[config.mk]
export PLATFORM = ihp-sg13g2
export DESIGN_NAME = led_palette_fader
export DESIGN_NICKNAME = d
export VERILOG_FILES = /design/src/rtl/led_palette_fader_pkg.sv /design/src/rtl/led_step_tick_gen.sv /design/src/rtl/led_palette_fader.sv
export SDC_FILE = /design/constraint.sdc
export NUM_CORES = 1
export LEC_CHECK = 0
export BUFFER_PORTS_ARGS = -buffer_cell sg13g2_buf_4
export CAP_MARGIN = 20
export CORE_MARGIN = 24
export CORE_UTILIZATION = 25
export DETAILED_ROUTE_END_ITERATION = 10
export MAX_ROUTING_LAYER = Metal4
export PLACE_DENSITY = 0.46
export SLEW_MARGIN = 25
export SYNTH_ARGS = -nofsm -noshare
export SYNTH_HDL_FRONTEND = slang
export SYNTH_SLANG_ARGS = --single-unit
[constraint.sdc]
create_clock -name i_clk -period 5.7 [get_ports i_clk]
set_input_delay 0.285 -clock i_clk [delete_from_list [all_inputs] [get_ports i_clk]]
set_output_delay 0.285 -clock i_clk [all_outputs]
set_load 0.02 [all_outputs]
[src/rtl/led_palette_fader_pkg.sv]
// led_palette_pkg: shared types, group offsets and helpers for the palette fader
package led_palette_pkg;
  typedef enum logic {ST_IDLE, ST_SCAN} t_fader_state;
  localparam int c_grp_red = 0;
  localparam int c_grp_green = 1;
  localparam int c_grp_blue = 2;
  localparam int c_grp_basic = 3;
  function automatic int fn_tick_cycles(input longint fclk, input longint us);
    return int'(fclk / 1_000_000 * us);
  endfunction
  function automatic int fn_group_base(input int grp, input int c);
    return grp * c;
  endfunction
  // Move cur toward tgt by at most step, never past tgt and never wrapping.
  function automatic logic [7:0] fn_slew(input logic [7:0] cur, input logic [7:0] tgt,
                                         input logic [7:0] step);
    logic [8:0] d;
    logic [8:0] mag;
    d = {1'b0, tgt} - {1'b0, cur};
    mag = d[8] ? -d : d;
    mag = (mag > {1'b0, step}) ? {1'b0, step} : mag;
    return d[8] ? cur - mag[7:0] : cur + mag[7:0];
  endfunction
endpackage

[src/rtl/led_step_tick_gen.sv]
// led_step_tick_gen: free-running down-counter producing a 1-cycle tick every parm_cycles clocks
module led_step_tick_gen #(
  parameter int parm_cycles = 40
) (
  input  logic i_clk,
  input  logic i_arstn,
  output logic o_tick
);
  localparam int c_w = ($clog2(parm_cycles) > 0) ? $clog2(parm_cycles) : 1;
  localparam logic [c_w-1:0] c_reload = c_w'(parm_cycles - 1);
  logic [c_w-1:0] r_count;
  logic w_tick;
  assign w_tick = r_count == '0;
  assign o_tick = w_tick;
  always_ff @(posedge i_clk or negedge i_arstn)
    if (!i_arstn) r_count <= c_reload;
    else r_count <= w_tick ? c_reload : r_count - c_w'(1);
endmodule

[src/rtl/led_palette_fader.sv]
// led_palette_fader: per-channel palette targets slewed toward by a periodic one-channel-per-cycle scan
module led_palette_fader
  import led_palette_pkg::*;
#(
  parameter int parm_color_led_count = 4,
  parameter int parm_basic_led_count = 4,
  parameter int parm_FCLK = 40_000_000,
  parameter int parm_step_period_microseconds = 1000,
  parameter int parm_step_size = 1
) (
  input  logic i_clk,
  input  logic i_arstn,
  input  logic i_cmd_valid,
  output logic o_cmd_ready,
  input  logic [$clog2(3*parm_color_led_count+parm_basic_led_count+1)-1:0] i_cmd_index,
  input  logic [7:0] i_cmd_target,
  input  logic i_cmd_immediate,
  output logic o_cmd_error,
  output logic [8*parm_color_led_count-1:0] o_color_led_red_value,
  output logic [8*parm_color_led_count-1:0] o_color_led_green_value,
  output logic [8*parm_color_led_count-1:0] o_color_led_blue_value,
  output logic [8*parm_basic_led_count-1:0] o_basic_led_lumin_value,
  output logic o_all_settled
);
  localparam int c_c = parm_color_led_count;
  localparam int c_b = parm_basic_led_count;
  localparam int c_n = 3 * c_c + c_b;
  localparam int c_iw = $clog2(c_n + 1);
  localparam int c_tick_cycles = fn_tick_cycles(parm_FCLK, parm_step_period_microseconds);
  localparam logic [7:0] c_step = 8'(parm_step_size);
  localparam logic [c_iw-1:0] c_last = c_iw'(c_n - 1);
  localparam int c_red_base = fn_group_base(c_grp_red, c_c);
  localparam int c_green_base = fn_group_base(c_grp_green, c_c);
  localparam int c_blue_base = fn_group_base(c_grp_blue, c_c);
  localparam int c_basic_base = fn_group_base(c_grp_basic, c_c);
  // A scan plus its entry/exit must fit between ticks or ticks would pile up.
  if (c_tick_cycles <= c_n + 2) begin : g_bad_period
    $error("led_palette_fader: tick period %0d too short for %0d channels", c_tick_cycles, c_n);
  end
  t_fader_state r_state, w_state_nx;
  logic [c_iw-1:0] r_scan_idx;
  logic r_pending, r_changed, r_ready, r_error, r_settled;
  logic [7:0] r_tgt [c_n];
  logic [7:0] r_cur [c_n];
  logic w_tick, w_start, w_last, w_scan, w_accept, w_in_range, w_moved, w_clear_settled;
  logic [7:0] w_cur_sel, w_tgt_sel, w_cmd_cur, w_slewed;
  led_step_tick_gen #(.parm_cycles(c_tick_cycles)) u_tick (
    .i_clk  (i_clk),
    .i_arstn(i_arstn),
    .o_tick (w_tick)
  );
  always_ff @(posedge i_clk or negedge i_arstn)
    if (!i_arstn) r_state <= ST_IDLE;
    else r_state <= w_state_nx;
  always_comb begin
    w_start = 1'b0;
    w_last = 1'b0;
    w_state_nx = r_state;
    if (r_state == ST_IDLE) begin
      w_start = w_tick || r_pending;
      w_state_nx = w_start ? ST_SCAN : ST_IDLE;
    end else begin
      w_last = r_scan_idx == c_last;
      w_state_nx = w_last ? ST_IDLE : ST_SCAN;
    end
  end
  always_comb begin
    w_cur_sel = '0;
    w_tgt_sel = '0;
    w_cmd_cur = '0;
    for (int j = 0; j < c_n; j++) begin
      if (r_scan_idx == c_iw'(j)) begin
        w_cur_sel = r_cur[j];
        w_tgt_sel = r_tgt[j];
      end
      if (i_cmd_index == c_iw'(j)) w_cmd_cur = r_cur[j];
    end
  end
  assign w_scan = r_state == ST_SCAN;
  assign w_slewed = fn_slew(w_cur_sel, w_tgt_sel, c_step);
  assign w_moved = w_scan && (w_slewed != w_cur_sel);
  // r_ready is only ever high in ST_IDLE, so it also gates accepts.
  assign w_accept = i_cmd_valid && r_ready;
  assign w_in_range = i_cmd_index < c_iw'(c_n);
  assign w_clear_settled = w_accept && w_in_range && !i_cmd_immediate && (i_cmd_target != w_cmd_cur);
  always_ff @(posedge i_clk or negedge i_arstn)
    if (!i_arstn) begin
      r_scan_idx <= '0;
      r_pending <= 1'b0;
      r_changed <= 1'b0;
      r_ready <= 1'b0;
      r_error <= 1'b0;
      r_settled <= 1'b1;
      for (int j = 0; j < c_n; j++) begin
        r_tgt[j] <= '0;
        r_cur[j] <= '0;
      end
    end else begin
      r_ready <= w_state_nx == ST_IDLE;
      r_error <= w_accept && !w_in_range;
      r_pending <= (w_scan && w_tick) || (r_pending && !w_start);
      r_scan_idx <= w_start ? '0 : w_scan ? r_scan_idx + c_iw'(1) : r_scan_idx;
      r_changed <= w_start ? 1'b0 : r_changed || w_moved;
      r_settled <= w_last ? !(r_changed || w_moved) : w_clear_settled ? 1'b0 : r_settled;
      for (int j = 0; j < c_n; j++) begin
        if (w_accept && i_cmd_index == c_iw'(j)) begin
          r_tgt[j] <= i_cmd_target;
          if (i_cmd_immediate) r_cur[j] <= i_cmd_target;
        end
        if (w_scan && r_scan_idx == c_iw'(j)) r_cur[j] <= w_slewed;
      end
    end
  assign o_cmd_ready = r_ready;
  assign o_cmd_error = r_error;
  assign o_all_settled = r_settled;
  for (genvar g = 0; g < c_c; g++) begin : g_color
    assign o_color_led_red_value[8*g+7 -: 8] = r_cur[c_red_base+g];
    assign o_color_led_green_value[8*g+7 -: 8] = r_cur[c_green_base+g];
    assign o_color_led_blue_value[8*g+7 -: 8] = r_cur[c_blue_base+g];
  end
  for (genvar g = 0; g < c_b; g++) begin : g_basic
    assign o_basic_led_lumin_value[8*g+7 -: 8] = r_cur[c_basic_base+g];
  end
endmodule
==> flow_summary.toml, run 1 <==
[cts]
cts_setup_buffers = 0
clk_latency_ps = 280
cts.sinks = 283
cts-root-buf = "buf_16"
cts_tree = "done"
hold_buffers = 0
cts_made_buffers = 45
cts-htree-levels = 3
clk_pin_slew_ps = 30
cts_resized = 0
clockBufferDepth = 3

[cells_and_area]
post-route-util_pct = 27.98
num_antenna_cells = 0
drive_gt1_share_pct = 11.49
final_nets = 1876
areaGrowthSynthToFinish_pct = 10.14
layout_commonest_cell = "dfrbpq_1"
final_cell_mix = "283 x dfrbpq_1, 277 x mux2_1, 210 x buf_1"

[timing]
setup_viol = 0
period_needed_ps = 4078
max_slew.worst_pin.slew_ps = 869.7
fin_skew_ps = 9.933
hold_viol = 0
post-route-period-util_pct = 71.55
fin_tns_setup_ps = 0
fmax_ghz = 0.2452
relSlewSlack_pct = 65.32
drv_fanout = 0
drv_slew = 0
rsz0062_at_grt = "false"

[synth]
synth_area_leader_cell = "dfrbpq_1"
synth_nets = 1701
yosysTopAreaCellShare_pct = 45.40
synth_area_leaders = "dfrbpq_1 45%, mux2_1 16%, a22oi_1 3.8%, o21ai_1 3.4%, buf_1 3.2%"
synthesis.area_sq_um = 30540
syn-mean-instance-area_sq_um = 18.13
syn_inst = 1684
ys.warnings.count = 1
yosysSeqAreaShare_pct = 45.40
yosysUniqueCellTypes = 38
ys_ff_latch = 283

[grt]
grt_pass1_vias = 14790
overflow = 0
grt.total_usage_pct = 11.57
grt_pass1_wl_mm = 143.4
grt_max_degree = 9
antenna_found_initial = 0

[power]
clkPwrFrac_pct = 32.6
power_density_nw_per_um2 = 175.5
switchingPower_mw = 1.282
p_leak_nw = 5619
internal_power_mw = 4.617
p_sw_share_pct = 21.72
p_comb_share_pct = 12.3
pwr-share-seq_pct = 55.1
vdd_ir_drop_max_mv = 2.145

[worst_setup_path]
cp_max_fo = 8
worstSetupPathType = "reg -> reg"
end_kind = "flop"
cp_data_required_time_ps = 5830
cp.arrival_ps = 4210
critPathLaunchType = "flop"

[status]
status = "finished clean"

[placement]
io_buffers = 147
place_congestion = 0.7234
dpl.hpwl_mm = 82.45

[route]
vias_per_cell = 7.975
drtIter0Drc = 1442
wl_metal4_mm = 6.753
routedWlPerCell_um = 55.95
num_vias = 14850
ant_nets = 0
routed_wl_mm = 104.2
metal2_length_mm = 46.59
dr_wl_metal3_mm = 50.85
drc_errors = 0
drtPass1Iterations = 5

[floorplanning]
rows = 91
die-area_sq_um = 158000
num_io_pins = 148
core_sq_um = 120200
start_util_pct = 25.41
die-width_um = 397.5
die_h_um = 397.5
taps = 0

[worst_hold_path]
hp-class = "in -> reg"

[job]
cap_violations = 0
-- registers in the layout (all words and copies together), names as in the netlist --
register,count
o_all_settled,1
o_basic_led_lumin_value,32
o_cmd_error,1
o_cmd_ready,1
o_color_led_blue_value,32
o_color_led_green_value,32
o_color_led_red_value,32
r_changed,1
r_pending,1
r_scan_idx,5
r_state,1
r_tgt,128
u_tick.r_count,16
-- final cells by class --
| cell class | count | area, sq um |
|---|---|---|
| fill | 8001 | 86570 |
| sequential | 283 | 13860 |
| multi-input combinational | 1154 | 13740 |
| timing repair buffer | 359 | 3676 |
| clock buffer | 50 | 2268 |
| inverter | 16 | 92.53 |
-- kinds of logic (layout without fill, tap and decap cells) --
family	Yosys count	count (layout)	share of synthesized area, %
and+or+nand+nor	522	522	15.98
AOI/OAI and AO/OA	324	324	10.98
DFF	283	283	45.40
muxes	278	278	16.58
buffers and inverters	247	425	9.626
xor gates and xnor gates	30	30	1.426
-- Yosys cell counts (all sizes together) --
library cell / instances
nand2: 132
a221oi: 33
xnor2: 14
nor3: 29
nand3: 53
buf: 231
nand3b: 10
mux2: 277
nand2b: 14
o21ai: 113
or2: 9
inv: 16
nor2b: 32
or3: 2
dfrbpq: 283
nor2: 84
and4: 28
nand4: 58
xor2: 16
and2: 25
a21oi: 60
or4: 6
a22oi: 108
nor4: 15
a21o: 10
and3: 25
mux4: 1
-- power by group through the flow --
stage               registers, mW  logic [mW]  clock network (mW)
CTS                          3.25       0.724                1.93
floorplan                    3.17       0.390                   0
finish                       3.25       0.724                1.93
detailed placement           3.27       0.723                   0
global placement             3.28       0.715                   0
global route                 3.28       0.783                2.00
-- stage by stage --
| step | hold WS [ps] | power [mW] | setup WS [ps] | std cells | area (sq um) |
|---|---|---|---|---|---|
| 3_3_place_gp | 266.7 | 3.994 | 1849 | 1812 | 31370 |
| 5_1_grt | 112.7 | 6.062 | 1378 | 1862 | 33640 |
| 4_1_cts | 120.5 | 5.903 | 1754 | 1862 | 33640 |
| 2_1_floorplan | 254.9 | 3.561 | 3412 | 1684 | 30540 |
| 3_5_place_dp | 269.5 | 3.992 | 1777 | 1812 | 31370 |
| 6_report | 174.8 | 5.905 | 1622 | 1862 | 33640 |
-- critical path, stage by stage (launching register included) --
cell	delay [ps]
dfrbpq_1	180
buf_1	180
buf_1	250
nor3_1	220
buf_1	210
buf_1	170
and3_1	110
or4_1	250
nor4_1	470
a21o_1	260
or4_1	130
o21ai_1	80
nor2_1	300
mux2_1	250
xnor2_1	140
buf_1	290
buf_1	300
a21oi_1	130
-- per-layer routing --
metal / part of all wire [%] / up-vias / global-route usage, %
Metal5: 0 / - / -
Metal2: 45 / 7384 / 19.00
Metal4: 6.5 / 0 / 0.3052
Metal1: - / 6615 / -
Metal3: 49 / 851 / 14.65
-- path summary, 6_finish.rpt --
kind                               startpoint                     endpoint  slack, ps  cells past startpoint
hold reg to reg            u_tick.r_count[12]           u_tick.r_count[12]        270                      1
max in group asynchronous             i_arstn            u_tick.r_count[2]       3800                      8
hold / removal                 i_cmd_index[4]                  o_cmd_error        170                      2
setup / recovery                r_scan_idx[0]  o_basic_led_lumin_value[30]       1620                     17
min in group asynchronous             i_arstn    o_color_led_blue_value[6]        220                      1
setup reg to reg                r_scan_idx[0]  o_basic_led_lumin_value[30]       1620                     17
Note: power is estimated with default switching activity, not from simulation.
==> run 2, diff against run 1 <==
- clock period: 5.7 -> 3.8 ns (I/O delays scaled with it)
==> flow_summary.toml, run 2 (synthesis results as in run 1) <==
[placement]
io_buffers = 147
place_congestion = 0.7066
dpl.hpwl_mm = 83.14

[timing]
hold_viol = 0
fin_tns_setup_ps = 0
hold_slack_ps = 80.53
post-route-period-util_pct = 93.95
rsz0062_at_grt = "false"
drv_slew = 0
relSlewSlack_pct = 67.38
drv_fanout = 0
fin_skew_ps = 8.870
setup_viol = 0
max_slew.worst_pin.slew_ps = 817.9
fmax_ghz = 0.2801
period_needed_ps = 3570

[floorplanning]
start_util_pct = 25.41
die_h_um = 397.5
die-width_um = 397.5
die-area_sq_um = 158000
rows = 91
core_sq_um = 120200
num_io_pins = 148
taps = 0

[cells_and_area]
areaGrowthSynthToFinish_pct = 11.13
drive_gt1_share_pct = 12.28
final_cell_mix = "283 x dfrbpq_1, 277 x mux2_1, 221 x buf_1"
final_nets = 1904
top_register = "r_tgt"
largest_reg_flops = 128
num_antenna_cells = 0
layout_commonest_cell = "dfrbpq_1"
fill_cells = 7950
post-route-util_pct = 28.23

[route]
top_layer = "Metal4"
ant_nets = 0
vias_per_cell = 7.823
wl_metal4_mm = 6.428
num_vias = 14790
routedWlPerCell_um = 55.39
routed_wl_mm = 104.7
drtPass1Iterations = 5
metal2_length_mm = 46.76
drtIter0Drc = 1315
drc_errors = 0
dr_wl_metal3_mm = 51.50

[cts]
cts_tree = "done"
cts_made_buffers = 45
clk_latency_ps = 280
cts-htree-levels = 3
cts-root-buf = "buf_16"
cts.sinks = 283
hold_buffers = 0
clockBufferDepth = 3
clk_pin_slew_ps = 30

[worst_setup_path]
reg2reg_to = "o_color_led_blue_value[28]"
worstSetupPathType = "reg -> reg"
r2r_cells = 16
cp_data_required_time_ps = 3930
cp.arrival_ps = 3700
slowest_stage = "nor3_1"
end_kind = "flop"
critPathLaunchType = "flop"
cp_cell_sequence = "buf_1 > nor3_1 > buf_1 > buf_1 > nand3_1 > and4_1 > and4_1 > nor3_1 > a21o_1 > or3_1 > a221oi_1 > nor2_1 > mux2_1 > xnor2_1 > buf_8 > a21oi_1"
crit_path_frequent_cell = "buf_1"
max_stage_delay_ps = 490
reg2reg_slack_ps = 230
worstReg2RegStart = "r_scan_idx[1]"
cp_max_fo = 8

[job]
cap_violations = 0

[power]
vdd_ir_drop_max_mv = 2.698
total_power_mw = 8.863
p_leak_nw = 5607
power_density_nw_per_um2 = 261.2

[grt]
grt_pass1_vias = 15040
grt.total_usage_pct = 11.60
grt_max_degree = 9
antenna_found_initial = 0
grt_pass1_wl_mm = 144.0
overflow = 0

[worst_hold_path]
hold_end = "o_cmd_error"
hp-class = "in -> reg"
hp-start = "i_cmd_index[4]"
hold_path_depth = 2

[status]
status = "finished clean"
-- run 2: cell count changes in the layout (fill, tap and decap cells not counted) --
cell / delta
buf_1: +11
buf_2: +11
buf_4: +3
buf_8: +3
nor3_1: -1
nor3_2: +1
-- run 2: per-layer routing --
metal / vias to the layer above / GRT usage [%]
Metal5: - / -
Metal4: 0 / 0.2868
Metal3: 774 / 14.88
Metal2: 7330 / 18.82
Metal1: 6681 / -
-- run 2: how the worst max path moves through the flow --
stage,startpoint,end,slack [ps]
2_1_floorplan,r_scan_idx[2],o_color_led_red_value[11],1510
4_1_cts,r_scan_idx[0],o_color_led_blue_value[28],200
6_report,r_scan_idx[1],o_color_led_blue_value[28],230
3_5_place_dp,r_scan_idx[0],o_color_led_blue_value[28],210
3_3_place_gp,r_scan_idx[0],o_color_led_blue_value[28],250
5_1_grt,r_scan_idx[1],o_color_led_blue_value[28],60
-- run 2: worst max-delay path: cells and delay by family (launching register included) --
| kind | cells | cell delay [ps] |
|---|---|---|
| AOI/OAI and AO/OA | 3 | 280 |
| muxes | 1 | 250 |
| and+or+nand+nor | 7 | 1480 |
| xor gates and xnor gates | 1 | 430 |
| DFF | 1 | 180 |
| buffers and inverters | 4 | 800 |
-- run 2: metrics by stage --
step                instance area, sq um  setup slack [ps]  std cells
floorplan                          30540              1512       1684
global placement                   31620             252.1       1835
detailed placement                 31620             213.3       1835
CTS                                33890             203.2       1885
global route                       33940             62.02       1890
finish                             33940             229.8       1890
-- run 2: area by class of cell --
type / instances / area [sq um] / share of cell area (%)
clock buffer: 50 / 2268 / 6.683
sequential: 283 / 13860 / 40.85
multi-input combinational: 1154 / 13740 / 40.49
inverter: 16 / 92.53 / 0.2727
timing repair buffer: 387 / 3970 / 11.70
-- run 2: report_power, final --
group          switching (mW)  internal [mW]  total [mW]
sequential              0.376           4.50        4.87
combinational           0.569          0.533        1.10
clock                   0.969           1.91        2.89
-- run 2: repair_timing --
action                     in CTS  in global routing
setup buffers                   0                  5
setup endpoints to repair       0                 25
resized for setup               0                  1
==> run 3, diff against run 2 <==
- CORE_ASPECT_RATIO: default -> 0.5
- RECOVER_POWER: default -> 25
- clock period: 3.8 -> 3.3 ns (I/O delays scaled with it)
==> flow_summary.toml, run 3 (synthesis results as in run 1) <==
[worst_setup_path]
crit_family = "simple AND/OR/NAND/NOR gates"
r2r_cells = 15
reg2reg_slack_ps = 140
cp_data_required_time_ps = 3430
path_buf_inv = 3
critPathLaunchType = "flop"
worstReg2RegStart = "r_scan_idx[2]"
cp_max_fo = 8
reg2reg_to = "o_color_led_blue_value[30]"
cp.arrival_ps = 3300
cp_cell_sequence = "buf_1 > nor2_1 > buf_1 > nand4_1 > nand4_1 > or4_1 > nand3_1 > nand3_1 > or4_1 > o21ai_1 > nor2_1 > mux2_1 > xnor2_1 > buf_2 > a21oi_1"
max_stage_delay_ps = 350
slowest_stage = "nor2_1"
worstSetupPathType = "reg -> reg"
end_kind = "flop"

[timing]
fmax_ghz = 0.3160
drv_fanout = 0
post-route-period-util_pct = 95.91
worst_slack_ps = 135.1
rsz0062_at_grt = "false"
max_slew.worst_pin.slew_ps = 792.8
fin_tns_setup_ps = 0
period_needed_ps = 3165
relSlewSlack_pct = 68.38
hold_viol = 0
drv_slew = 0
fin_skew_ps = 12.57
setup_viol = 0

[route]
drtPass1Iterations = 5
drtIter0Drc = 1233
num_vias = 14740
routedWlPerCell_um = 54.06
drc_errors = 0
ant_nets = 0
vias_per_cell = 7.699
routed_wl_mm = 103.5

[worst_hold_path]
hp-start = "i_cmd_target[5]"
hold_end = "r_tgt[53]"
hold_path_depth = 2
hp-class = "in -> reg"

[cells_and_area]
largest_reg_flops = 128
layout_commonest_cell = "dfrbpq_1"
areaGrowthSynthToFinish_pct = 11.79
num_antenna_cells = 0
post-route-util_pct = 28.57
top_register = "r_tgt"
multi_input_comb_area_sq_um = 13750
drive_gt1_share_pct = 12.38
final_cell_mix = "283 x dfrbpq_1, 277 x mux2_1, 239 x buf_1"
fill_cells = 7923
regArea_sq_um = 13860
final_nets = 1928
fin_area_sq_um = 34140

[job]
cap_violations = 0

[floorplanning]
die-width_um = 542.3
taps = 0
die-area_sq_um = 160000
num_io_pins = 148
core_sq_um = 119500
rows = 64
die_h_um = 295.1
start_util_pct = 25.56

[cts]
cts_made_buffers = 45
cts_tree = "done"
cts_setup_buffers = 0
clk_latency_ps = 280
cts-htree-levels = 3
clockBufferDepth = 3
clk_pin_slew_ps = 30
cts.sinks = 283
cts-root-buf = "buf_16"

[power]
p_leak_nw = 5550
power_density_nw_per_um2 = 299.5
vdd_ir_drop_max_mv = 7.125

[grt]
grt_pass1_vias = 14820
grt_pass1_wl_mm = 142.0
grt.total_usage_pct = 11.29
antenna_found_initial = 0
grt_max_degree = 9
overflow = 0

[placement]
dpl-instance-area_sq_um = 31880
place_congestion = 0.6669
io_buffers = 147
dpl.hpwl_mm = 81.34
place_ws_ps = 218.0

[status]
status = "finished clean"
run 3: worst max path at each step:
stage | from | end | slack [ps] | cells past startpoint
6_report | r_scan_idx[2] | o_color_led_blue_value[30] | 140 | 15
5_1_grt | r_scan_idx[3] | o_basic_led_lumin_value[30] | 10 | 17
4_1_cts | r_scan_idx[3] | o_color_led_blue_value[30] | 180 | 15
3_5_place_dp | r_scan_idx[3] | o_color_led_blue_value[30] | 220 | 15
3_3_place_gp | r_scan_idx[2] | o_color_led_blue_value[30] | 200 | 14
2_1_floorplan | r_scan_idx[2] | o_color_led_red_value[11] | 1010 | 19
run 3: per-layer routing:
| metal | wire (um) | GRT usage (%) |
|---|---|---|
| Metal2 | 51090 | 19.53 |
| Metal3 | 47620 | 13.44 |
| Metal4 | 4774 | 0.3188 |
| Metal5 | 0 | - |
run 3: final cells by class:
type	instances	area share, %
Multi-Input combinational cell	1154	40.26
Sequential cell	283	40.61
Clock buffer	50	6.643
Inverter	16	0.2710
Timing Repair Buffer	411	12.21
run 3: report_power, final:
part / total (mW) / switching (mW) / internal [mW]
combinational: 1.25 / 0.637 / 0.615
clock: 3.35 / 1.14 / 2.20
sequential: 5.62 / 0.441 / 5.18
run 3: per-stage QoR:
stage	instances	hold slack [ps]	power (mW)
6_report	1914	138.0	10.22
2_1_floorplan	1684	251.5	6.151
3_3_place_gp	1863	267.6	6.904
3_5_place_dp	1863	267.0	6.899
5_1_grt	1914	108.5	10.49
4_1_cts	1914	79.10	10.22
run 3: worst reg2reg max path, stage by stage (launching register included):
cell and delay (ps):
dfrbpq_1 240, buf_1 170, nor2_1 350, buf_1 310
nand4_1 180, nand4_1 100, or4_1 150, nand3_1 200
nand3_1 120, or4_1 120, o21ai_1 70, nor2_1 280
mux2_1 240, xnor2_1 150, buf_2 240, a21oi_1 110
run 3: timing repair:
item,CTS,global route
setup endpoints to repair,0,28
resized for setup,0,2
endpoints found under the hold margin,1,0
hold buffers,1,0
